Note: the PDK is modified. The flow below ran on ASAP7 with modified .lib files, in which the cells' delays, pin capacitances and power were randomly rescaled. The results are therefore not those of the original ASAP7. The other PDK files (.lef, .gds, wire RC) are unchanged.

`src/rtl/intersection_scheduler_if.sv`:
```
// intersection_scheduler_if: request, lamp, phase and grant signals of one crossing
// master drives the crossing requests; slave (the scheduler) drives lamps, phase and acks
interface intersection_scheduler_if;
  logic       ns_req, ew_req;
  logic       ns_R, ns_G, ns_Y;
  logic       ew_R, ew_G, ew_Y;
  logic [2:0] phase;
  logic       ns_ack, ew_ack;
  modport master (
    output ns_req, ew_req,
    input  ns_R, ns_G, ns_Y, ew_R, ew_G, ew_Y, phase, ns_ack, ew_ack
  );
  modport slave (
    input  ns_req, ew_req,
    output ns_R, ns_G, ns_Y, ew_R, ew_G, ew_Y, phase, ns_ack, ew_ack
  );
endinterface

```
`src/rtl/intersection_scheduler.sv`:
```
// intersection_scheduler: two-approach signal sequencer with request-shortened greens
// clk: rising-edge clock; rst: asynchronous active-low reset
// bus (slave): ns_req/ew_req in; lamps, 3-bit phase and one-cycle ns_ack/ew_ack out
module intersection_scheduler #(
  parameter int G_MIN  = 1024,
  parameter int G_MAX  = 3072,
  parameter int BLINK  = 512,
  parameter int YELLOW = 512,
  parameter int ALLRED = 256,
  parameter int CW     = 12
) (
  input  logic                   clk,
  input  logic                   rst,
  intersection_scheduler_if.slave bus
);
  typedef enum logic [2:0] {
    NS_GREEN, NS_BLINK, NS_YELLOW, ALLRED_A,
    EW_GREEN, EW_BLINK, EW_YELLOW, ALLRED_B
  } phase_t;
  localparam logic [CW-1:0] GMIN_L  = CW'(G_MIN - 1);
  localparam logic [CW-1:0] GMAX_L  = CW'(G_MAX - 1);
  localparam logic [CW-1:0] BLINK_L = CW'(BLINK - 1);
  localparam logic [CW-1:0] YEL_L   = CW'(YELLOW - 1);
  localparam logic [CW-1:0] AR_L    = CW'(ALLRED - 1);
  phase_t          phase_q, phase_d;
  logic [CW-1:0]   cnt_q, cnt_d, last_l;
  logic            ns_pend_q, ns_pend_d, ew_pend_q, ew_pend_d;
  logic            ns_ack_q, ns_ack_d, ew_ack_q, ew_ack_d;
  logic            green, opp_pend, adv;
  always_comb begin
    green     = phase_q == NS_GREEN || phase_q == EW_GREEN;
    opp_pend  = phase_q == NS_GREEN ? ew_pend_q : ns_pend_q;
    last_l    = green ? GMAX_L :
                (phase_q == NS_BLINK || phase_q == EW_BLINK) ? BLINK_L :
                (phase_q == NS_YELLOW || phase_q == EW_YELLOW) ? YEL_L : AR_L;
    // a pending opposite request ends green as soon as the minimum has elapsed
    adv       = cnt_q == last_l || (green && opp_pend && cnt_q >= GMIN_L);
    phase_d   = adv ? phase_t'(phase_q + 3'd1) : phase_q;
    cnt_d     = adv ? '0 : cnt_q + CW'(1);
    // entry into own green clears pend and absorbs a request on the same edge
    ew_pend_d = (adv && phase_q == ALLRED_A) ? 1'b0 :
                ew_pend_q | (bus.ew_req && phase_q != EW_GREEN && phase_q != EW_BLINK);
    ns_pend_d = (adv && phase_q == ALLRED_B) ? 1'b0 :
                ns_pend_q | (bus.ns_req && phase_q != NS_GREEN && phase_q != NS_BLINK);
    ew_ack_d  = adv && phase_q == ALLRED_A;
    ns_ack_d  = adv && phase_q == ALLRED_B;
  end
  always_ff @(posedge clk or negedge rst) begin
    if (!rst) begin
      phase_q   <= NS_GREEN;
      cnt_q     <= '0;
      ns_pend_q <= 1'b0;
      ew_pend_q <= 1'b0;
      ns_ack_q  <= 1'b0;
      ew_ack_q  <= 1'b0;
    end else begin
      phase_q   <= phase_d;
      cnt_q     <= cnt_d;
      ns_pend_q <= ns_pend_d;
      ew_pend_q <= ew_pend_d;
      ns_ack_q  <= ns_ack_d;
      ew_ack_q  <= ew_ack_d;
    end
  end
  assign bus.ns_G   = phase_q == NS_GREEN || (phase_q == NS_BLINK && cnt_q[7]);
  assign bus.ns_Y   = phase_q == NS_YELLOW;
  assign bus.ns_R   = !(phase_q inside {NS_GREEN, NS_BLINK, NS_YELLOW});
  assign bus.ew_G   = phase_q == EW_GREEN || (phase_q == EW_BLINK && cnt_q[7]);
  assign bus.ew_Y   = phase_q == EW_YELLOW;
  assign bus.ew_R   = !(phase_q inside {EW_GREEN, EW_BLINK, EW_YELLOW});
  assign bus.phase  = phase_q;
  assign bus.ns_ack = ns_ack_q;
  assign bus.ew_ack = ew_ack_q;
endmodule

```
`src/flat_wrapper.sv`:
```
// flat-port wrapper written by rule: the top's interface ports become plain ports
module intersection_scheduler_flat 
#(
  parameter int G_MIN  = 1024,
  parameter int G_MAX  = 3072,
  parameter int BLINK  = 512,
  parameter int YELLOW = 512,
  parameter int ALLRED = 256,
  parameter int CW     = 12
)
  (clk, rst, bus_ns_req, bus_ew_req, bus_ns_R, bus_ns_G, bus_ns_Y, bus_ew_R, bus_ew_G, bus_ew_Y, bus_phase, bus_ns_ack, bus_ew_ack);
  intersection_scheduler_if bus_i ();
  input  logic clk;
  input  logic rst;
  input wire logic [$bits(bus_i.ns_req)-1:0] bus_ns_req;
  input wire logic [$bits(bus_i.ew_req)-1:0] bus_ew_req;
  output wire logic [$bits(bus_i.ns_R)-1:0] bus_ns_R;
  output wire logic [$bits(bus_i.ns_G)-1:0] bus_ns_G;
  output wire logic [$bits(bus_i.ns_Y)-1:0] bus_ns_Y;
  output wire logic [$bits(bus_i.ew_R)-1:0] bus_ew_R;
  output wire logic [$bits(bus_i.ew_G)-1:0] bus_ew_G;
  output wire logic [$bits(bus_i.ew_Y)-1:0] bus_ew_Y;
  output wire logic [$bits(bus_i.phase)-1:0] bus_phase;
  output wire logic [$bits(bus_i.ns_ack)-1:0] bus_ns_ack;
  output wire logic [$bits(bus_i.ew_ack)-1:0] bus_ew_ack;
  assign bus_i.ns_req = bus_ns_req;
  assign bus_i.ew_req = bus_ew_req;
  assign bus_ns_R = bus_i.ns_R;
  assign bus_ns_G = bus_i.ns_G;
  assign bus_ns_Y = bus_i.ns_Y;
  assign bus_ew_R = bus_i.ew_R;
  assign bus_ew_G = bus_i.ew_G;
  assign bus_ew_Y = bus_i.ew_Y;
  assign bus_phase = bus_i.phase;
  assign bus_ns_ack = bus_i.ns_ack;
  assign bus_ew_ack = bus_i.ew_ack;
  intersection_scheduler #(.G_MIN(G_MIN), .G_MAX(G_MAX), .BLINK(BLINK), .YELLOW(YELLOW), .ALLRED(ALLRED), .CW(CW)) u_core (.clk(clk), .rst(rst), .bus(bus_i));
endmodule
```
`config.mk`:
```
export PLATFORM = asap7
export DESIGN_NAME = intersection_scheduler_flat
export DESIGN_NICKNAME = d
export VERILOG_FILES = /design/src/rtl/intersection_scheduler_if.sv /design/src/rtl/intersection_scheduler.sv /design/src/flat_wrapper.sv
export SDC_FILE = /design/constraint.sdc
export NUM_CORES = 1
export LEC_CHECK = 0
export BUFFER_PORTS_ARGS = -buffer_cell BUFx4_ASAP7_75t_R
export CAP_MARGIN = 20
export CORE_AREA = 2 2 7.8 8
export CORNER = WC
export CTS_BUF_LIST = BUFx16f_ASAP7_75t_R
export DETAILED_ROUTE_END_ITERATION = 10
export DIE_AREA = 0 0 9.8 10
export MAX_ROUTING_LAYER = M5
export PLACE_DENSITY = 0.63
export SETUP_SLACK_MARGIN = 15.0
export SLEW_MARGIN = 20
export SYNTH_ARGS = -nofsm -noshare
export SYNTH_HDL_FRONTEND = slang
export SYNTH_SLANG_ARGS = --single-unit
export WC_NLDM_LIB_FILES = /design/modified/asap7sc7p5t_AO_RVT_SS_nldm_211120.lib /design/modified/asap7sc7p5t_INVBUF_RVT_SS_nldm_220122.lib /design/modified/asap7sc7p5t_OA_RVT_SS_nldm_211120.lib /design/modified/asap7sc7p5t_SIMPLE_RVT_SS_nldm_211120.lib /design/modified/asap7sc7p5t_SEQ_RVT_SS_nldm_220123.lib
```
`constraint.sdc`:
```
# times in ps, capacitances in fF
create_clock -name clk -period 888 [get_ports clk]
set_input_delay 133.2 -clock clk [delete_from_list [all_inputs] [get_ports clk]]
set_output_delay 133.2 -clock clk [all_outputs]
set_load 2 [all_outputs]
```
`asap7_excerpts/config.mk`:
```
# From asap7/config.mk (excerpt)
# A value set with ?= is a default, which the design's own settings replace.
export DONT_USE_CELLS          = *x1p*_ASAP7* *xp*_ASAP7*
export DONT_USE_CELLS          += SDF* ICG*
export IO_PLACER_H             ?= M4
export IO_PLACER_V             ?= M5
export PLACE_DENSITY ?= 0.60
export MIN_ROUTING_LAYER       ?= M2
export MIN_CLK_ROUTING_LAYER   ?= M4
export MAX_ROUTING_LAYER       ?= M7
```
`asap7_excerpts/tech.lef`:
```
# From asap7/lef/asap7_tech_1x_201209.lef (excerpt)
LAYER M1
  TYPE ROUTING ;
  DIRECTION VERTICAL ;
  PITCH 0.036 ;
  WIDTH 0.018 ;
END M1
LAYER M2
  TYPE ROUTING ;
  DIRECTION HORIZONTAL ;
  WIDTH 0.018 ;
  PITCH 0.045 0.036 ;
END M2
LAYER M3
  TYPE ROUTING ;
  DIRECTION VERTICAL ;
  PITCH 0.036 ;
  WIDTH 0.018 ;
END M3
LAYER M4
  TYPE ROUTING ;
  DIRECTION HORIZONTAL ;
  PITCH 0.048 ;
  WIDTH 0.024 ;
END M4
LAYER M5
  TYPE ROUTING ;
  DIRECTION VERTICAL ;
  PITCH 0.048 ;
  WIDTH 0.024 ;
END M5
LAYER M6
  TYPE ROUTING ;
  DIRECTION HORIZONTAL ;
  PITCH 0.064 ;
  WIDTH 0.032 ;
END M6
LAYER M7
  TYPE ROUTING ;
  DIRECTION VERTICAL ;
  PITCH 0.064 ;
  WIDTH 0.032 ;
  TYPE ROUTING ;
  DIRECTION VERTICAL ;
END M7
# From asap7/lef/asap7sc7p5t_28_R_1x_220121a.lef (excerpt)
SITE asap7sc7p5t
  CLASS CORE ;
  SIZE 0.054 BY 0.270 ;
END asap7sc7p5t
```
`asap7_excerpts/setRC.tcl`:
```
# From asap7/setRC.tcl (excerpt)
# kohm/um and fF/um, for estimates until the routed wires are extracted.
set_layer_rc -layer M2 -resistance 4.62311E-02 -capacitance 1.84542E-01
set_layer_rc -layer M3 -resistance 3.63251E-02 -capacitance 1.53955E-01
set_layer_rc -layer M4 -resistance 2.03083E-02 -capacitance 1.89434E-01
set_layer_rc -layer M5 -resistance 1.93005E-02 -capacitance 1.71593E-01
set_layer_rc -layer M6 -resistance 1.18619E-02 -capacitance 1.76146E-01
set_layer_rc -layer M7 -resistance 1.25311E-02 -capacitance 1.47030E-01
set_wire_rc -signal -resistance 3.23151E-02 -capacitance 1.73323E-01
set_wire_rc -clock -resistance 5.13971E-02 -capacitance 1.44549E-01
```
`asap7_excerpts/modified/cells.lib`:
```
/* modified .lib (not the original values) */
/* Excerpt of the modified library that the flow read. It holds, for a selection of cell families,
   the type with the most total area after synthesis of run 1. Some cells of the worst setup path
   after layout of run 1 are included. Delay tables are given for some arcs of that path, cut to the
   rows and columns near its slews and loads. Of an arc's conditions, only those that set its delay
   on the path are kept. Further tables are examples, with their first few index points only. Units
   and nominal conditions, the same in each file, are given once. Everything else is left out. */
/* /design/modified/asap7sc7p5t_AO_RVT_SS_nldm_211120.lib (modified) */
library (asap7sc7p5t_AO_RVT_SS_nldm_211120) {
  delay_model : table_lookup;
  capacitive_load_unit (1,ff);
  leakage_power_unit : "1pW";
  time_unit : "1ps";
  voltage_unit : "1V";
  nom_voltage : 0.63;
  lu_table_template (delay_template_7x7_x1) {
    variable_1 : input_net_transition;
    variable_2 : total_output_net_capacitance;
  }
  cell (AO21x1_ASAP7_75t_R) {
    area : 0.08748;
    leakage_power () {
      value : 1595.57;
    }
    pin (Y) {
      direction : output;
      function : "(A1 * A2) + (B)";
    }
    pin (A1) {
      direction : input;
      capacitance : 0.45791;
    }
    pin (A2) {
      direction : input;
      capacitance : 0.470144;
    }
    pin (B) {
      direction : input;
      capacitance : 0.470935;
    }
  }
  cell (AO221x1_ASAP7_75t_R) {
    area : 0.1458;
    pin (Y) {
      direction : output;
      function : "(A1 * A2) + (B1 * B2) + (C)";
      timing () {
        related_pin : "B1";
        timing_sense : positive_unate;
        timing_type : combinational;
        when : "(A1 * !A2 * B2 * !C)";
        cell_fall (delay_template_7x7_x1) {
          index_1 ("20, 40, 80");
          index_2 ("5.76, 11.52");
          values ( \
            "78.5077, 108.566", \
            "84.2403, 114.322", \
            "94.4054, 124.308" \
          );
        }
      }
    }
    pin (A1) {
      direction : input;
      capacitance : 0.389068;
    }
    pin (A2) {
      direction : input;
      capacitance : 0.360155;
    }
    pin (B1) {
      direction : input;
      capacitance : 0.430454;
    }
    pin (B2) {
      direction : input;
      capacitance : 0.401444;
    }
    pin (C) {
      direction : input;
      capacitance : 0.398627;
    }
  }
}
/* /design/modified/asap7sc7p5t_INVBUF_RVT_SS_nldm_220122.lib (modified) */
library (asap7sc7p5t_INVBUF_RVT_SS_nldm_211120) {
  lu_table_template (delay_template_7x7_x1) {
    variable_1 : input_net_transition;
    variable_2 : total_output_net_capacitance;
  }
  cell (BUFx2_ASAP7_75t_R) {
    area : 0.0729;
    leakage_power () {
      value : 1433.28;
    }
    pin (Y) {
      direction : output;
      function : "A";
      timing () {
        related_pin : "A";
        timing_sense : positive_unate;
        timing_type : combinational;
        cell_rise (delay_template_7x7_x1) {
          index_1 ("5, 10");
          index_2 ("1.44, 2.88");
          values ( \
            "35.3903, 43.072", \
            "38.1411, 45.8571" \
          );
        }
      }
    }
    pin (A) {
      direction : input;
      capacitance : 0.4052;
    }
  }
  cell (INVx1_ASAP7_75t_R) {
    area : 0.04374;
    leakage_power () {
      value : 537.44;
    }
    pin (Y) {
      direction : output;
      function : "!A";
      timing () {
        related_pin : "A";
        timing_sense : negative_unate;
        timing_type : combinational;
        cell_rise (delay_template_7x7_x1) {
          index_1 ("5, 10");
          index_2 ("0.72, 1.44, 2.88");
          values ( \
            "12.2213, 17.9867, 29.3708", \
            "14.3978, 20.2029, 31.6001" \
          );
        }
      }
    }
    pin (A) {
      direction : input;
      capacitance : 0.399349;
    }
  }
}
/* /design/modified/asap7sc7p5t_OA_RVT_SS_nldm_211120.lib (modified) */
library (asap7sc7p5t_OA_RVT_SS_nldm_211120) {
  lu_table_template (delay_template_7x7_x1) {
    variable_1 : input_net_transition;
    variable_2 : total_output_net_capacitance;
  }
  power_lut_template (power_template_7x7_x1) {
    variable_1 : input_transition_time;
    variable_2 : total_output_net_capacitance;
  }
  cell (OAI21x1_ASAP7_75t_R) {
    area : 0.11664;
    leakage_power () {
      value : 1470.09;
    }
    pin (Y) {
      direction : output;
      function : "(!A1 * !A2) + (!B)";
      timing () {
        related_pin : "A1";
        timing_sense : negative_unate;
        timing_type : combinational;
        cell_rise (delay_template_7x7_x1) {
          index_1 ("5, 10");
          index_2 ("0.72, 1.44, 2.88");
          values ( \
            "22.2148, 29.0888, 42.6257", \
            "24.2887, 31.13, 44.7643" \
          );
        }
      }
      internal_power () {
        related_pin : "B";
        when : "(!A1 * A2)";
        rise_power (power_template_7x7_x1) {
          index_1 ("5, 10");
          index_2 ("0.72, 1.44, 2.88");
          values ( \
            "0.301963, 0.305741, 0.309056", \
            "0.296596, 0.300366, 0.305711" \
          );
        }
      }
    }
    pin (A1) {
      direction : input;
      capacitance : 0.709486;
    }
    pin (A2) {
      direction : input;
      capacitance : 0.603313;
    }
    pin (B) {
      direction : input;
      capacitance : 0.805616;
    }
  }
}
/* /design/modified/asap7sc7p5t_SIMPLE_RVT_SS_nldm_211120.lib (modified) */
library (asap7sc7p5t_SIMPLE_RVT_SS_nldm_211120) {
  lu_table_template (delay_template_7x7_x1) {
    variable_1 : input_net_transition;
    variable_2 : total_output_net_capacitance;
  }
  power_lut_template (power_template_7x7_x1) {
    variable_1 : input_transition_time;
    variable_2 : total_output_net_capacitance;
  }
  cell (AND2x4_ASAP7_75t_R) {
    area : 0.1458;
    pin (Y) {
      direction : output;
      function : "(A * B)";
      timing () {
        related_pin : "A";
        timing_sense : positive_unate;
        timing_type : combinational;
        cell_fall (delay_template_7x7_x1) {
          index_1 ("40, 80");
          index_2 ("2.88, 5.76");
          values ( \
            "54.7508, 60.8999", \
            "70.4018, 76.8904" \
          );
        }
      }
    }
    pin (A) {
      direction : input;
      capacitance : 0.981397;
    }
    pin (B) {
      direction : input;
      capacitance : 0.942319;
    }
  }
  cell (AND3x1_ASAP7_75t_R) {
    area : 0.08748;
    leakage_power () {
      value : 1145.93;
    }
    pin (Y) {
      direction : output;
      function : "(A * B * C)";
      internal_power () {
        related_pin : "C";
        rise_power (power_template_7x7_x1) {
          index_1 ("5, 10");
          index_2 ("0.72, 1.44, 2.88");
          values ( \
            "0.140542, 0.145764, 0.151134", \
            "0.137188, 0.142294, 0.147659" \
          );
        }
      }
    }
    pin (A) {
      direction : input;
      capacitance : 0.565128;
    }
    pin (B) {
      direction : input;
      capacitance : 0.526467;
    }
    pin (C) {
      direction : input;
      capacitance : 0.525653;
    }
  }
  cell (NAND2x1_ASAP7_75t_R) {
    area : 0.08748;
    leakage_power () {
      value : 795.522;
    }
    pin (Y) {
      direction : output;
      function : "(!A) + (!B)";
      timing () {
        related_pin : "A";
        timing_sense : negative_unate;
        timing_type : combinational;
        cell_rise (delay_template_7x7_x1) {
          index_1 ("5, 10");
          index_2 ("0.72, 1.44, 2.88");
          values ( \
            "19.776, 26.0467, 38.3239", \
            "21.9483, 28.2728, 40.601" \
          );
        }
      }
    }
    pin (A) {
      direction : input;
      capacitance : 0.684425;
    }
    pin (B) {
      direction : input;
      capacitance : 0.684089;
    }
  }
  cell (NOR3x1_ASAP7_75t_R) {
    area : 0.16038;
    leakage_power () {
      value : 1334.13;
    }
    pin (Y) {
      direction : output;
      function : "(!A * !B * !C)";
      timing () {
        related_pin : "A";
        timing_sense : negative_unate;
        timing_type : combinational;
        cell_rise (delay_template_7x7_x1) {
          index_1 ("5, 10");
          index_2 ("0.72, 1.44, 2.88");
          values ( \
            "22.7899, 30.687, 46.0432", \
            "24.5377, 32.5204, 47.9597" \
          );
        }
      }
    }
    pin (A) {
      direction : input;
      capacitance : 1.19955;
    }
    pin (B) {
      direction : input;
      capacitance : 1.16279;
    }
    pin (C) {
      direction : input;
      capacitance : 1.11902;
    }
  }
  cell (OR3x1_ASAP7_75t_R) {
    area : 0.08748;
    leakage_power () {
      value : 600.87;
    }
    pin (Y) {
      direction : output;
      function : "(A) + (B) + (C)";
    }
    pin (A) {
      direction : input;
      capacitance : 0.46131;
    }
    pin (B) {
      direction : input;
      capacitance : 0.429159;
    }
    pin (C) {
      direction : input;
      capacitance : 0.429596;
    }
  }
  cell (OR4x2_ASAP7_75t_R) {
    area : 0.11664;
    pin (Y) {
      direction : output;
      function : "(A) + (B) + (C) + (D)";
      timing () {
        related_pin : "D";
        timing_sense : positive_unate;
        timing_type : combinational;
        cell_fall (delay_template_7x7_x1) {
          index_1 ("40, 80");
          index_2 ("2.88, 5.76");
          values ( \
            "127.576, 144.955", \
            "136.355, 153.645" \
          );
        }
      }
    }
    pin (A) {
      direction : input;
      capacitance : 0.46402;
    }
    pin (B) {
      direction : input;
      capacitance : 0.426525;
    }
    pin (C) {
      direction : input;
      capacitance : 0.424533;
    }
    pin (D) {
      direction : input;
      capacitance : 0.439559;
    }
  }
  cell (TIEHIx1_ASAP7_75t_R) {
    area : 0.04374;
    leakage_power () {
      value : 0.54169;
    }
    pin (H) {
      direction : output;
      function : "1";
    }
  }
  cell (XNOR2x1_ASAP7_75t_R) {
    area : 0.17496;
    pin (Y) {
      direction : output;
      function : "(A * B) + (!A * !B)";
      timing () {
        related_pin : "B";
        timing_sense : negative_unate;
        timing_type : combinational;
        when : "!A";
        cell_rise (delay_template_7x7_x1) {
          index_1 ("20, 40, 80");
          index_2 ("0.72, 1.44");
          values ( \
            "31.4572, 39.4407", \
            "38.3311, 47.5334", \
            "47.5764, 58.8784" \
          );
        }
      }
    }
    pin (A) {
      direction : input;
      capacitance : 1.43489;
    }
    pin (B) {
      direction : input;
      capacitance : 1.44398;
    }
  }
  cell (XNOR2x2_ASAP7_75t_R) {
    area : 0.16038;
    leakage_power () {
      value : 1639.98;
    }
    pin (Y) {
      direction : output;
      function : "(A * B) + (!A * !B)";
    }
    pin (A) {
      direction : input;
      capacitance : 0.929257;
    }
    pin (B) {
      direction : input;
      capacitance : 0.884555;
    }
  }
}
/* /design/modified/asap7sc7p5t_SEQ_RVT_SS_nldm_220123.lib (modified) */
library (asap7sc7p5t_SEQ_RVT_SS_nldm_220123) {
  lu_table_template (delay_template_7x7) {
    variable_1 : input_net_transition;
    variable_2 : total_output_net_capacitance;
  }
  power_lut_template (passive_power_template_7x1) {
    variable_1 : input_transition_time;
  }
  cell (DFFASRHQNx1_ASAP7_75t_R) {
    area : 0.37908;
    leakage_power () {
      value : 2402.63;
    }
    pin (QN) {
      direction : output;
      function : "IQN";
      timing () {
        related_pin : "CLK";
        timing_sense : non_unate;
        timing_type : rising_edge;
        cell_fall (delay_template_7x7) {
          index_1 ("10, 20, 40, 80");
          index_2 ("1.44, 2.88, 5.76");
          values ( \
            "121.764, 140.648, 167.96", \
            "126.656, 145.546, 172.871", \
            "135.838, 154.742, 182.048", \
            "150.537, 169.442, 196.776" \
          );
        }
      }
    }
    pin (CLK) {
      direction : input;
      capacitance : 0.442662;
      internal_power () {
        when : "(!D * !RESETN * !SETN * !QN)";
        rise_power (passive_power_template_7x1) {
          index_1 ("5, 10");
          values ( \
            "0.339629, 0.337114" \
          );
        }
      }
    }
    pin (D) {
      direction : input;
      capacitance : 0.538367;
    }
    pin (RESETN) {
      direction : input;
      capacitance : 0.718106;
    }
    pin (SETN) {
      direction : input;
      capacitance : 1.04694;
    }
    ff (IQN,IQNN) {
      clear : "!SETN";
      clocked_on : "CLK";
      next_state : "!D";
      preset : "!RESETN";
    }
  }
}
```
The following results are with the modified .lib, not the original.
## Use of the excerpt's cells after synthesis of run 1

Instances and area:

| cell type | number | area of all instances (sq um) |
|---|---|---|
| DFFASRHQNx1 | 19 | 7.203 |
| AND3x1 | 8 | 0.700 |
| OAI21x1 | 5 | 0.583 |
| NAND2x1 | 6 | 0.525 |
| OR3x1 | 6 | 0.525 |
| XNOR2x2 | 3 | 0.481 |
| BUFx2 | 6 | 0.437 |
| INVx1 | 9 | 0.394 |
| OR4x2 | 3 | 0.350 |
| AO21x1 | 3 | 0.262 |
| XNOR2x1 | 1 | 0.175 |
| NOR3x1 | 1 | 0.160 |
| AND2x4 | 1 | 0.146 |
| AO221x1 | 1 | 0.146 |
| TIEHIx1 | 1 | 0.044 |
| types not in the excerpt (11) | 27 | 2.843 |
| total | 100 | 14.974 |

## Slew, load and delay along the final worst setup path of run 1

Extracted parasitics: loads include the wires, and delays are computed at the effective capacitance, not at the whole load.

| start of the path | value |
|---|---|
| path type | register to register |
| launch clock arrival | 73.0 ps |

Arcs:

| cell type | pins | edges | input wire delay (ps) | slew at the input (ps) | fanout | load (fF) | arc delay (ps) |
|---|---|---|---|---|---|---|---|
| DFFASRHQNx1 | CLK->QN | rise->fall | 0.0 | 20.9 | 5 | 3.34 | 150.2 |
| OR4x2 | B->Y | fall->fall | 0.2 | 86.8 | 5 | 3.35 | 141.0 |
| OR4x2 | D->Y | fall->fall | 0.2 | 59.5 | 6 | 3.89 | 137.8 |
| OR4x2 | D->Y | fall->fall | 0.4 | 64.2 | 5 | 3.38 | 135.8 |
| AO221x1 | B1->Y | fall->fall | 0.2 | 59.4 | 9 | 6.12 | 90.6 |
| AND2x4 | A->Y | fall->fall | 0.5 | 78.1 | 5 | 4.76 | 73.4 |
| XNOR2x1 | B->Y | fall->rise | 1.4 | 30.6 | 1 | 0.62 | 33.9 |

| at the end point | value |
|---|---|
| arrival time | 838.8 ps |
| data required time | 912.1 ps |
| slack | 73.3 ps |

The following results are with the modified .lib, not the original.
==> impl.org, run 1 <==
** Status
- The flow ran to the end, and the final reports show no timing, DRC or antenna violations.

** Logic synthesis
- Area share of xor/xnor cells in the synthesized design :: 6.52%
- In this run the mean area of a mapped cell was 0.150 sq um.
- For this run, the number of Yosys warnings is 1.
- Flop and latch count out of synthesis :: 19
- Post-synthesis share of cell area spent on and, or, nand and nor gates :: 26.7%
- Synthesis produced a netlist whose cell count is 100.
- Combined area of all synthesized cells :: 15.0 sq um
- Share of the synthesized area in compound gates (AO/OA/AOI/OAI) :: 11.9%
- Of the total synthesized cell area, the portion taken by full adders, half adders and majority gates is 0%.
- Of the synthesized area, sequential elements account for 48.1%.
- Counting distinct cell types in the post-synthesis netlist gives 26.
- Among all flip-flop cells after synthesis, the most frequent one is DFFASRHQNx1.
- After synthesis, the largest family of logic cells by area is simple AND/OR/NAND/NOR gates.
- In the synthesized netlist the async set-or-reset flop fraction comes to 100%.

** Clocking
- TritonCTS built the clock tree.
- Maximum clock insertion buffer count :: 2
- CTS sink cnt :: 19
- Resized Gates After CTS :: 0
- Skew-Pair Late Insertion Delay :: 74 ps
- H-tree levels :: 1
- After clock tree synthesis, the clock-pin slew on the worst setup and hold paths is 21 ps.
- Once the clock tree was built, the setup fixing pass inserted 0 buffers.
- Number of buffers inserted by hold repair at cts :: 0
- The tree is rooted in a BUFx16f.
- Clock buffers created by TritonCTS :: 3

** GRT
- Tot GR Track Use :: 4.28%
- Global-route wire length before repair :: 414 um
- Highest-utilization routing layer at the global route stage :: M3
- Global routing used 6.38% of the available M2 tracks.
- Number of global-route vias before repair :: 918
- M4 Usage GRT :: 1.67%
- Largest net degree at the start of global routing :: 20
- For this run the aggregate overflow at the end of global routing stands at 0.
- Global routing used 6.52% of the available M3 tracks.

** Finish
- The number of antenna diodes in the final layout is 0.
- Utilization after layout :: 58.4%
- The layout has 172 filler cells.
- The net count of the finished layout is 135.
- Share of post-route cells with drive strength above 1 :: 36.2%
- Design area :: 19.0 sq um
- The finished layout holds 172 standard cells, fillers aside.
- Growth of design area from synthesis to finish :: 26.7%

** Pwr
- The design draws 0.0631 mW.
- Largest vdd supply drop :: 0.00269 V
- Summed over all cells, the static leakage comes to 174 nW.
- Dividing total power by cell area gives a power density of 3330 mW/mm^2.

** Placed design
- Placer congestion estimate :: 0.538
- Port Buf Inserts :: 14
- Placed Area :: 17.9 sq um
- HPWL after detailed placement :: 193 um
- OpenSTA, run right after detailed placement, puts the worst setup slack at 75.0 ps.
- After detailed placement, the design holds a cell count of 168.

** Drt
- Detailed routing inserted a total of 949 vias.
- The final layout contains routed wiring with a total length of 254 um.
- DRC violation count after routing :: 0
- Antenna Nets Post-Route :: 0
- The first detailed-routing pass took 2 iterations.
- Number of violations reported at the end of detailed-routing iteration 0 :: 24
- After detailed routing, the number of vias per cell comes to 5.52.
- Dividing the detail-routed wire length by the instance count gives 1.48 um.

** STA
- Measured against its own limit, the worst slew margin works out to 49.7%.
- Final max-slew violation count :: 0
- The clock arrives with 3.10 ps of skew.
- Setup Total Neg Slack :: 0 ps
- On the final layout, the worst hold slack is 73.2 ps.
- Max Clock Freq :: 1.23 GHz
- For the finished layout, the period the worst path requires is 815 ps.
- Once routing completed, OpenROAD measured the worst setup slack at 73.3 ps.
- Final Hold Viols :: 0
- Final Cycle Share :: 91.7%
- Unrepaired setup endpoints after global routing :: false
- Final setup viols :: 0
- Measured slew at the worst slew-check pin :: 161 ps

** Min path
- The min-delay analysis places its worst path in the category in2async.

** Critical path
- STA classifies the critical path endpoint as a flip-flop.
- In this run the worst path has a maximum fanout of 9.
- CP startpoint kind :: flip-flop
- The worst setup path is of the reg2reg kind.
- Data on the critical path is required at its endpoint by 912 ps.
- Worst endpoint data arrival time :: 839 ps
- For flop-to-flop paths, the worst setup slack is 73 ps.

** Floorplanning
- In this run the vertical extent of the chip is 10 um.
- After floorplanning, the core was sized to cover 32.5 sq um.
- The floorplan step defined a die boundary enclosing 98.0 sq um.
- I/O pins :: 15
- Measured along the x axis, the die boundary spans 9.80 um.
- Initial Utilization :: 46.1%
- Row cnt :: 21

** Flow run
- Max-cap check violation count :: 0
-- cell usage in the layout, fill, tap and decap left out --
cell         count
DFFASRHQNx1     19
XNOR2x1          1
AOI22x1          1
NOR2x1           1
BUFx16f          3
AND2x4           1
OR2x2            3
XNOR2x2          3
NAND2x1          6
AND3x2           4
AO21x1           3
OA211x2          2
BUFx3            1
AND3x1           8
BUFx4           14
INVx1            9
XOR2x2           2
OA21x2           3
OR4x1            3
OR4x2            3
AND2x2           6
OAI21x1          5
AO221x1          1
TIEHIx1         19
INVx4            1
AO21x2           1
NOR3x1           1
OR3x1            6
-- final timing paths --
path / cells after the start / endpoint / start
worst max register to register: 6 / u_core.bus.phase[0]$_DFFE_PN0P_ / u_core.cnt_q[0]$_DFF_PN0_
worst min register to register: 1 / u_core.ew_pend_q$_DFF_PN0_ / u_core.ew_pend_q$_DFF_PN0_
worst max-delay path: 6 / u_core.bus.phase[0]$_DFFE_PN0P_ / u_core.cnt_q[0]$_DFF_PN0_
max in group asynchronous: 1 / u_core.bus.phase[0]$_DFFE_PN0P_ / rst
min in group clk: 1 / u_core.ew_pend_q$_DFF_PN0_ / u_core.ew_pend_q$_DFF_PN0_
worst min-delay path: 1 / u_core.bus.ew_ack$_DFF_PN0_ / rst
-- power by group --
part	total [mW]	switching [mW]	internal [mW]	leakage, nW
Combinational	0.00149	0.000886	0.000475	133
Clock	0.0421	0.00758	0.0345	17.2
Sequential	0.0195	0	0.0195	23.7
-- flip-flops by register name (all words and copies together), names as in the netlist --
name,cells
u_core.cnt_q,12
u_core.bus.phase,3
u_core.bus.ew_ack,1
u_core.bus.ns_ack,1
u_core.ew_pend_q,1
u_core.ns_pend_q,1
-- Yosys cell counts (2+ instances only) --
| cell type | count | share of area, % |
|---|---|---|
| AND2x2 | 6 | 3.5 |
| AND3x1 | 8 | 4.7 |
| AND3x2 | 4 | 2.7 |
| AO21x1 | 3 | 1.8 |
| BUFx2 | 6 | 2.9 |
| DFFASRHQNx1 | 19 | 48 |
| INVx1 | 9 | 2.6 |
| NAND2x1 | 6 | 3.5 |
| OA211x2 | 2 | 1.6 |
| OA21x2 | 3 | 2.0 |
| OAI21x1 | 5 | 3.9 |
| OR2x2 | 3 | 1.8 |
| OR3x1 | 6 | 3.5 |
| OR4x1 | 3 | 2.0 |
| OR4x2 | 3 | 2.3 |
| XNOR2x2 | 3 | 3.2 |
| XOR2x2 | 2 | 2.1 |
-- per-layer routing --
metal / share of wire, % / routed length, um
M2: 37 / 94
M3: 50 / 128
M4: 7.5 / 19
M5: 4.3 / 11
M6: 0 / 0
M7: 0 / 0
-- kinds of logic (layout without fill, tap and decap cells) --
group                  after synthesis  after routing
other                                1             19
flip-flops                          19             19
AO/OA/AOI/OAI                       16             16
XOR/XNOR                             6              6
AND/OR/NAND/NOR                     42             42
buffers and inverters               16             28
-- worst max-delay path, stage by stage, from the launching register on --
cell,delay [ps]
DFFASRHQNx1,150
OR4x2,141
OR4x2,138
OR4x2,136
AO221x1,91
AND2x4,73
XNOR2x1,34
-- cell type report --
type / count / area (sq um) / area share [%]
clock buffers: 3 / 0.962 / 5.07
clock inverters: 1 / 0.0875 / 0.461
inverters: 9 / 0.394 / 2.08
multi-input cells: 64 / 6.75 / 35.6
flip-flops and latches: 19 / 7.20 / 38.0
well taps: 42 / 1.22 / 6.46
tie cells: 19 / 0.831 / 4.38
repair buffers: 15 / 1.52 / 7.99
Note: power is estimated with default switching activity, not from simulation.
==> inputs of run 2 (changes only) <==
Settings changed: CORE_AREA 2 2 7.8 8 to 1.5 1.5 7.3 7.5, DIE_AREA 0 0 9.8 10 to 0 0 8.8 9, SKIP_LAST_GASP set to 1.
The following results are with the modified .lib, not the original.
==> run 2 against run 1 <==
Total power down 0.40%. Utilization decreased by 0.55 points. Routed wire length decreased by 5.1%. Setup slack worse by 3.3 ps. Via count unchanged. Critical path depth stayed put. Sequential share of layout area stayed put. First-iteration DRC count up 21%. Combinational power is essentially flat. Clock skew is 0.44 ps lower. Hold slack better by 1.1 ps. Highest routed layer unchanged.
==> impl.org, run 2 (synthesis results as in run 1) <==
** Drt
- Post-DR vias/cell :: 5.52 (unchanged)
- The vias after detailed routing is 949 (unchanged).
- Aggregate routed wire length :: 241 um (-5.1%)
- The residual antenna-violating net count after detailed routing came to 0 (unchanged).
- The average routed wire per standard cell is 1.40 um (-5.1%).
- The detailed-route DRC error count came to 0 (unchanged).
- Count of TritonRoute iterations in the first routing pass :: 2 (unchanged)
- Number of violations reported at the end of detailed-routing iteration 0 :: 29 (+21%)

** Placed design
- The final weighted congestion of routability-driven global placement came to 0.507 (-5.7%).
- The estimated wirelength of the detail-placed design came to 181 um (-5.9%).
- The count of input and output buffers was 14 (unchanged).

** Min path
- In this run the worst hold path is classified as in2async.

** Critical path
- The cell family contributing the most delay on the critical path is simple AND/OR/NAND/NOR gates.
- Crit path largest cell delay :: 151 ps (about the same)
- The peak fanout along the critical path came to 9 (unchanged).
- Worst path buffer plus inverter count :: 0 (unchanged)
- The worst setup path is launched from a flip-flop.
- The data required time of the critical path was 911 ps (about the same).
- In this design, the critical path's most frequently occurring cell is OR4x2.
- Worst Setup End Kind :: flip-flop
- Class of the most critical setup path :: reg2reg
- Critical path cell sequence :: OR4x2 > OR4x2 > OR4x2 > AO221x1 > AND2x4 > XNOR2x1
- Worst-path cell with the longest stage delay :: DFFASRHQNx1
- The arrival time of the worst setup path is 841 ps (+2 ps).

** Clocking
- CTS placed an instance of BUFx16f at the clock tree root.
- The clock net sink count is 19 (unchanged).
- TritonCTS built the clock tree.
- Maximum clock insertion buffer count :: 2 (unchanged)
- The number of instances resized during post-cts repair came to 0 (unchanged).
- The number of hold buffers added after CTS came to 0 (unchanged).
- The number of clock buffers inserted by TritonCTS was 3 (unchanged).
- Skew-Pair Late Insertion Delay :: 73 ps (about the same)
- The clock-pin transition on the worst setup and hold timing paths is 21 ps (about the same).
- The number of buffers added for setup after CTS was 0 (unchanged).
- The number of H-tree levels is 1 (unchanged).

** GRT
- Global-route wire length before repair :: 403 um (-2.7%)
- The number of global-route vias before repair came to 853 (-7.1%).
- The global-route usage over all layers is 5.27% (+0.98 points).
- The total grt overflow was 0 (unchanged).
- Largest net degree at the start of global routing :: 20 (unchanged)

** Finish
- The signed area change from the synthesized netlist to the final layout is 26.7% (unchanged).
- The number of antenna cells inserted came to 0 (unchanged).
- Number of flip-flops in the largest register :: 12 (unchanged)
- Share of post-route cells with drive strength above 1 :: 36.2% (unchanged)
- Ranked by flip-flop count, first place goes to u_core.cnt_q.
- Post-layout nets :: 135 (unchanged)
- Highest-count cells in the layout ignoring fill and taps :: DFFASRHQNx1, TIEHIx1, BUFx4

** Status
- Run status :: completed

** STA
- The transition at the pin with the smallest max-transition slack came to 157 ps (-3.51 ps).
- Setup Total Neg Slack :: 0 ps (unchanged)
- The clock skew after layout was 2.65 ps (-0.444 ps).
- The ratio of final minimum period to clock period was 92.1% (+0.37 points).
- The max-slew violation count was 0 (unchanged).
- The final count of negative-setup-slack endpoints came to 0 (unchanged).
- The worst relative slew slack is 50.8% (+1.1 points).
- Setup repair after global routing left no endpoint under its margin.
- The hold violation total from the final report is 0 (unchanged).
- Max Clock Freq :: 1.22 GHz (-0.40%)
- The minimum period implied by the final worst setup slack is 818 ps (+3.28 ps).

** Floorplanning
- The placeable core region came to 32.8 sq um (+0.94%).
- X dimension of the die :: 8.80 um (-10%)
- Row cnt :: 21 (unchanged)
- I/O pins :: 15 (unchanged)
- The die area was 79.2 sq um (-19%).
- Chip height :: 9 um (-10%)
- Initial Utilization :: 45.7% (-0.43 points)

** Pwr
- Power density over the cells :: 3310 mW/mm^2 (-0.40%)
- Sum of internal, switching and leakage power :: 0.0628 mW (-0.40%)
- Largest vdd supply drop :: 0.00258 V (-4.1%)
- Static leakage power :: 174 nW (unchanged)

** Flow run
- The max-cap check violation count is 0 (unchanged).
-- run 2: per-layer routing --
| layer | part of all wire, % | up-vias | wire, um | global-route usage (%) |
|---|---|---|---|---|
| M5 | 5.4 | 0 | 13 | 2.19 |
| M1 | - | 373 | - | - |
| M6 | 0 | 0 | 0 | - |
| M2 | 42 | 520 | 101 | 9.38 |
| M3 | 46 | 43 | 110 | 6.92 |
| M7 | 0 | - | 0 | - |
| M4 | 6.2 | 13 | 15 | 1.50 |
-- run 2: path summary, 6_finish.rpt --
path | startpoint | end | slack, ps | cells past startpoint
max in group asynchronous | rst | u_core.cnt_q[9]$_DFF_PN0_ | 783 | 1
max reg2reg | u_core.cnt_q[0]$_DFF_PN0_ | u_core.bus.phase[0]$_DFFE_PN0P_ | 70 | 6
min | rst | u_core.bus.ns_ack$_DFF_PN0_ | 74 | 1
min in group clk | u_core.ew_pend_q$_DFF_PN0_ | u_core.ew_pend_q$_DFF_PN0_ | 117 | 1
min reg2reg | u_core.ew_pend_q$_DFF_PN0_ | u_core.ew_pend_q$_DFF_PN0_ | 117 | 1
max | u_core.cnt_q[0]$_DFF_PN0_ | u_core.bus.phase[0]$_DFFE_PN0P_ | 70 | 6
-- run 2: final cells by class --
cell class                 count  area, sq um
clock buffer                   3        0.962
clock inverter                 1       0.0875
fill                         178         13.8
inverter                       9        0.394
multi-input combinational     64         6.75
sequential                    19         7.20
tap                           42         1.22
tie                           19        0.831
timing repair buffer          15         1.52
-- run 2: where the power goes --
| group | internal (mW) | switching [mW] |
|---|---|---|
| clock | 0.0345 | 0.00734 |
| combinational | 0.000475 | 0.000876 |
| sequential | 0.0195 | 0 |
-- run 2: through the flow --
stage | hold WS, ps | std cells | setup slack [ps] | area [sq um] | utilization, %
finish | 74.3 | 172 | 70.1 | 19.0 | 57.9
global route | 75.0 | 172 | 53.8 | 19.0 | 57.9
CTS | 74.3 | 172 | 69.5 | 19.0 | 57.9
detailed placement | 116 | 168 | 71.7 | 17.9 | 54.7
global placement | 116 | 168 | 73.0 | 17.9 | 54.7
floorplan | 95.6 | 118 | 109 | 15.8 | -
==> inputs of run 3 (changes only) <==
Settings changed: CORE_AREA 1.5 1.5 7.3 7.5 to 1.5 1.5 8.7 8.9, DIE_AREA 0 0 8.8 9 to 0 0 10.2 10.4, PLACE_DENSITY 0.63 to 0.44.
The following results are with the modified .lib, not the original.
==> run 3 against run 2 <==
Critical endpoint unchanged. Sequential share of layout area shrank 0.49 points. Utilization down 20 points. Critical path type unchanged. Sequential cell count unchanged. Design area grew 1.3%. Hold slack worse by 0.087 ps. Via count rose by 0.42%. Non-clock buffer count is the same.
==> impl.org, run 3 (synthesis results as in run 1) <==
** Critical path
- Critical path cell sequence :: OR4x2 > OR4x2 > OR4x2 > AO221x1 > AND2x4 > XNOR2x1
- The worst setup path is captured at a flip-flop.
- Launch instance of the worst register-to-register path :: u_core.cnt_q[0]$_DFF_PN0_
- The maximum cell stage delay along the critical path came to 151 ps (about the same).
- The worst setup path is launched from a flip-flop.
- Worst-path cell with the longest stage delay :: DFFASRHQNx1
- On the critical path the largest part of the delay comes from simple AND/OR/NAND/NOR gates.
- Among the stages of the critical path, the cell type that occurs most often is OR4x2.
- The arrival time of the worst setup path came to 846 ps (+4 ps).
- The critical path depth is 6 (unchanged).
- The setup slack of the worst register-to-register path is 66 ps (-4 ps).
- Class of the most critical setup path :: reg2reg
- The buffering stage count on the worst path with inverters included is 0 (unchanged).
- The data required time of the critical path is 911 ps (about the same).
- Capturing point of the worst reg2reg path :: u_core.bus.phase[0]$_DFFE_PN0P_
- The peak fanout along the critical path came to 9 (unchanged).
- Number of cells traversed by the worst register-to-register path :: 6 (unchanged)

** STA
- Final max-slew violation count :: 0 (unchanged)
- Setup Total Neg Slack :: 0 ps (unchanged)
- Fin Clk Skew :: 2.40 ps (-0.252 ps)
- Unrepaired setup endpoints after global routing :: false
- The hold violation total from the final report is 0 (unchanged).
- The maximum clock frequency came to 1.22 GHz (-0.53%).
- The worst relative slew slack is 51.6% (+0.80 points).
- The minimum period implied by the final worst setup slack came to 822 ps (+4.35 ps).
- The ratio of final minimum period to clock period was 92.6% (+0.49 points).
- The final count of negative-setup-slack endpoints is 0 (unchanged).
- Measured slew at the worst slew-check pin :: 155 ps (-2.56 ps)

** Clocking
- TritonCTS built the clock tree.
- Skew-Pair Late Insertion Delay :: 73 ps (about the same)
- Clock tree synthesis selected as its root buffer the cell BUFx16f.
- The number of clock buffers inserted by TritonCTS was 3 (unchanged).
- Number of buffers inserted by hold repair at cts :: 0 (unchanged)
- The buffer depth of the longest clock path was 2 (unchanged).
- The clock net sink count was 19 (unchanged).
- Clock-pin slew reported for the worst setup and hold paths after clock tree synthesis :: 21 ps (about the same)
- The number of buffers added for setup after CTS was 0 (unchanged).
- Resized Gates After CTS :: 0 (unchanged)
- The number of H-tree levels came to 1 (unchanged).

** Pwr
- The total internal power is 0.0541 mW (-0.62%).
- The share of total power in combinational logic is 2.4% (about the same).
- The overall power after layout was 0.0625 mW (-0.59%).
- Sw Share :: 13.1% (+0.028 points)
- The switching power is 0.00818 mW (-0.37%).
- The total power density per cell area is 3250 mW/mm^2 (-1.9%).
- The power share of the clock group came to 66.4% (-0.2 points).
- The leakage power summed over all cells came to 173 nW (-0.46%).
- The worst supply voltage drop on vdd is 0.00120 V (-54%).
- The share of power burned in registers is 31.2% (+0.2 points).

** Floorplanning
- The overall die height was 10.4 um (+16%).
- Total die area :: 106 sq um (+34%)
- The placement row count is 26 (+24%).
- Core Area :: 50.4 sq um (+54%)
- The number of top-level pins is 15 (unchanged).
- The horizontal extent of the die came to 10.2 um (+16%).
- Initial Utilization :: 29.7% (-16 points)

** Placed design
- Port Buf Inserts :: 14 (unchanged)
- Placed Area :: 18.2 sq um (+1.6%)
- Placer congestion estimate :: 0.505 (-0.41%)
- The post-placement cell count came to 178 (+6.0%).
- HPWL after detailed placement :: 201 um (+11%)

** Finish
- Number of non-filler instances in the completed layout :: 182 (+5.8%)
- Post-layout nets :: 135 (unchanged)
- Biggest register :: u_core.cnt_q
- Layout fillers :: 253 (+42%)
- The number of antenna cells inserted is 0 (unchanged).
- Design area :: 19.2 sq um (+1.3%)
- Relative to the synthesized area, the layout overhead comes to 28.3%.
- The fraction of layout cells with a size suffix above 1 is 35.4% (-0.77 points).
- The number of flip-flops in the largest register came to 12 (unchanged).
- Highest-count cells in the layout ignoring fill and taps :: DFFASRHQNx1, TIEHIx1, BUFx4

** Drt
- Antenna Nets Post-Route :: 0 (unchanged)
- Routed len/inst :: 1.47 um (+4.7%)
- The ratio of routed vias to standard cells came to 5.24 (-5.1%).
- DRC violation count after routing :: 0 (unchanged)
- Aggregate routed wire length :: 267 um (+11%)
- The first-pass iteration count of the detailed router came to 3 (+1).
- The number of DRC markers in iteration 0 was 49 (+69%).
- The vias after detailed routing was 953 (+0.42%).

** GRT
- The wire length of the first global-routing pass came to 448 um (+11%).
- The global-route usage over all layers was 4.36% (-0.91 points).
- The M2 global-route usage came to 8.10% (-1.3 points).
- The M3 capacity usage during global routing is 6.09% (-0.83 points).
- M4 Usage GRT :: 1.05% (-0.44 points)
- The layer flagged by global routing as most heavily used is M2.
- Aggregate global routing overflow :: 0 (unchanged)
- Number of global-route vias before repair :: 934 (+9.5%)
- The maximum number of pins on one net before global-route repair was 20 (unchanged).

** Flow run
- Max-cap check violation count :: 0 (unchanged)

** Min path
- Hold Crit Class :: in2async

** Status
- The flow ran to the end, and the final reports show no timing, DRC or antenna violations.
-- run 3: cell types whose count changed in the layout (fill, tap and decap cells not counted) --
cell / previous run / this run
INVx4: 1 / 0
INVx1: 9 / 10
-- run 3: how the worst max path moves through the flow --
stage / startpoint / endpoint
detailed placement: u_core.cnt_q[0]$_DFF_PN0_ / u_core.bus.phase[0]$_DFFE_PN0P_
global route: u_core.cnt_q[0]$_DFF_PN0_ / u_core.bus.phase[0]$_DFFE_PN0P_
global placement: u_core.cnt_q[0]$_DFF_PN0_ / u_core.bus.phase[0]$_DFFE_PN0P_
finish: u_core.cnt_q[0]$_DFF_PN0_ / u_core.bus.phase[0]$_DFFE_PN0P_
floorplan: u_core.cnt_q[0]$_DFF_PN0_ / u_core.bus.phase[0]$_DFFE_PN0P_
CTS: u_core.cnt_q[0]$_DFF_PN0_ / u_core.bus.phase[0]$_DFFE_PN0P_
-- run 3: per-layer routing --
metal  wire (um)  up-vias
M7             0        -
M5             9        0
M2           116      533
M1             -      373
M6             0        0
M3           128       33
M4            12       14
-- run 3: layout make-up --
class | count | area, sq um | area share (%)
Clock buffer | 3 | 0.962 | 5.01
Clock inverter | 1 | 0.0437 | 0.228
Inverter | 9 | 0.394 | 2.05
Multi-Input combinational cell | 64 | 6.75 | 35.1
Sequential cell | 19 | 7.20 | 37.5
Tap cell | 52 | 1.52 | 7.89
Tie cell | 19 | 0.831 | 4.32
Timing Repair Buffer | 15 | 1.52 | 7.89
-- run 3: power by group through the flow --
| stage | Clock (mW) | Combinational [mW] | Sequential, mW |
|---|---|---|---|
| 2_1_floorplan | 0 | 0.000597 | 0.0199 |
| 3_3_place_gp | 0 | 0.00150 | 0.0199 |
| 3_5_place_dp | 0 | 0.00150 | 0.0199 |
| 4_1_cts | 0.0418 | 0.00150 | 0.0195 |
| 5_1_grt | 0.0425 | 0.00161 | 0.0195 |
| 6_report | 0.0415 | 0.00149 | 0.0195 |
-- run 3: stage by stage --
stage | setup slack (ps) | utilization, % | hold WS [ps]
floorplan | 109 | - | 95.6
global placement | 70.1 | 36.1 | 112
detailed placement | 68.4 | 36.1 | 113
CTS | 65.8 | 38.1 | 75.4
global route | 43.5 | 38.1 | 77.0
finish | 65.7 | 38.1 | 74.2
-- run 3: worst reg2reg max path: cells and delay by family (launching register included) --
| family | cells | stage delay, ps |
|---|---|---|
| and+or+nand+nor | 4 | 494 |
| xor gates and xnor gates | 1 | 35 |
| DFF | 1 | 151 |
| AOI/OAI and AO/OA | 1 | 92 |
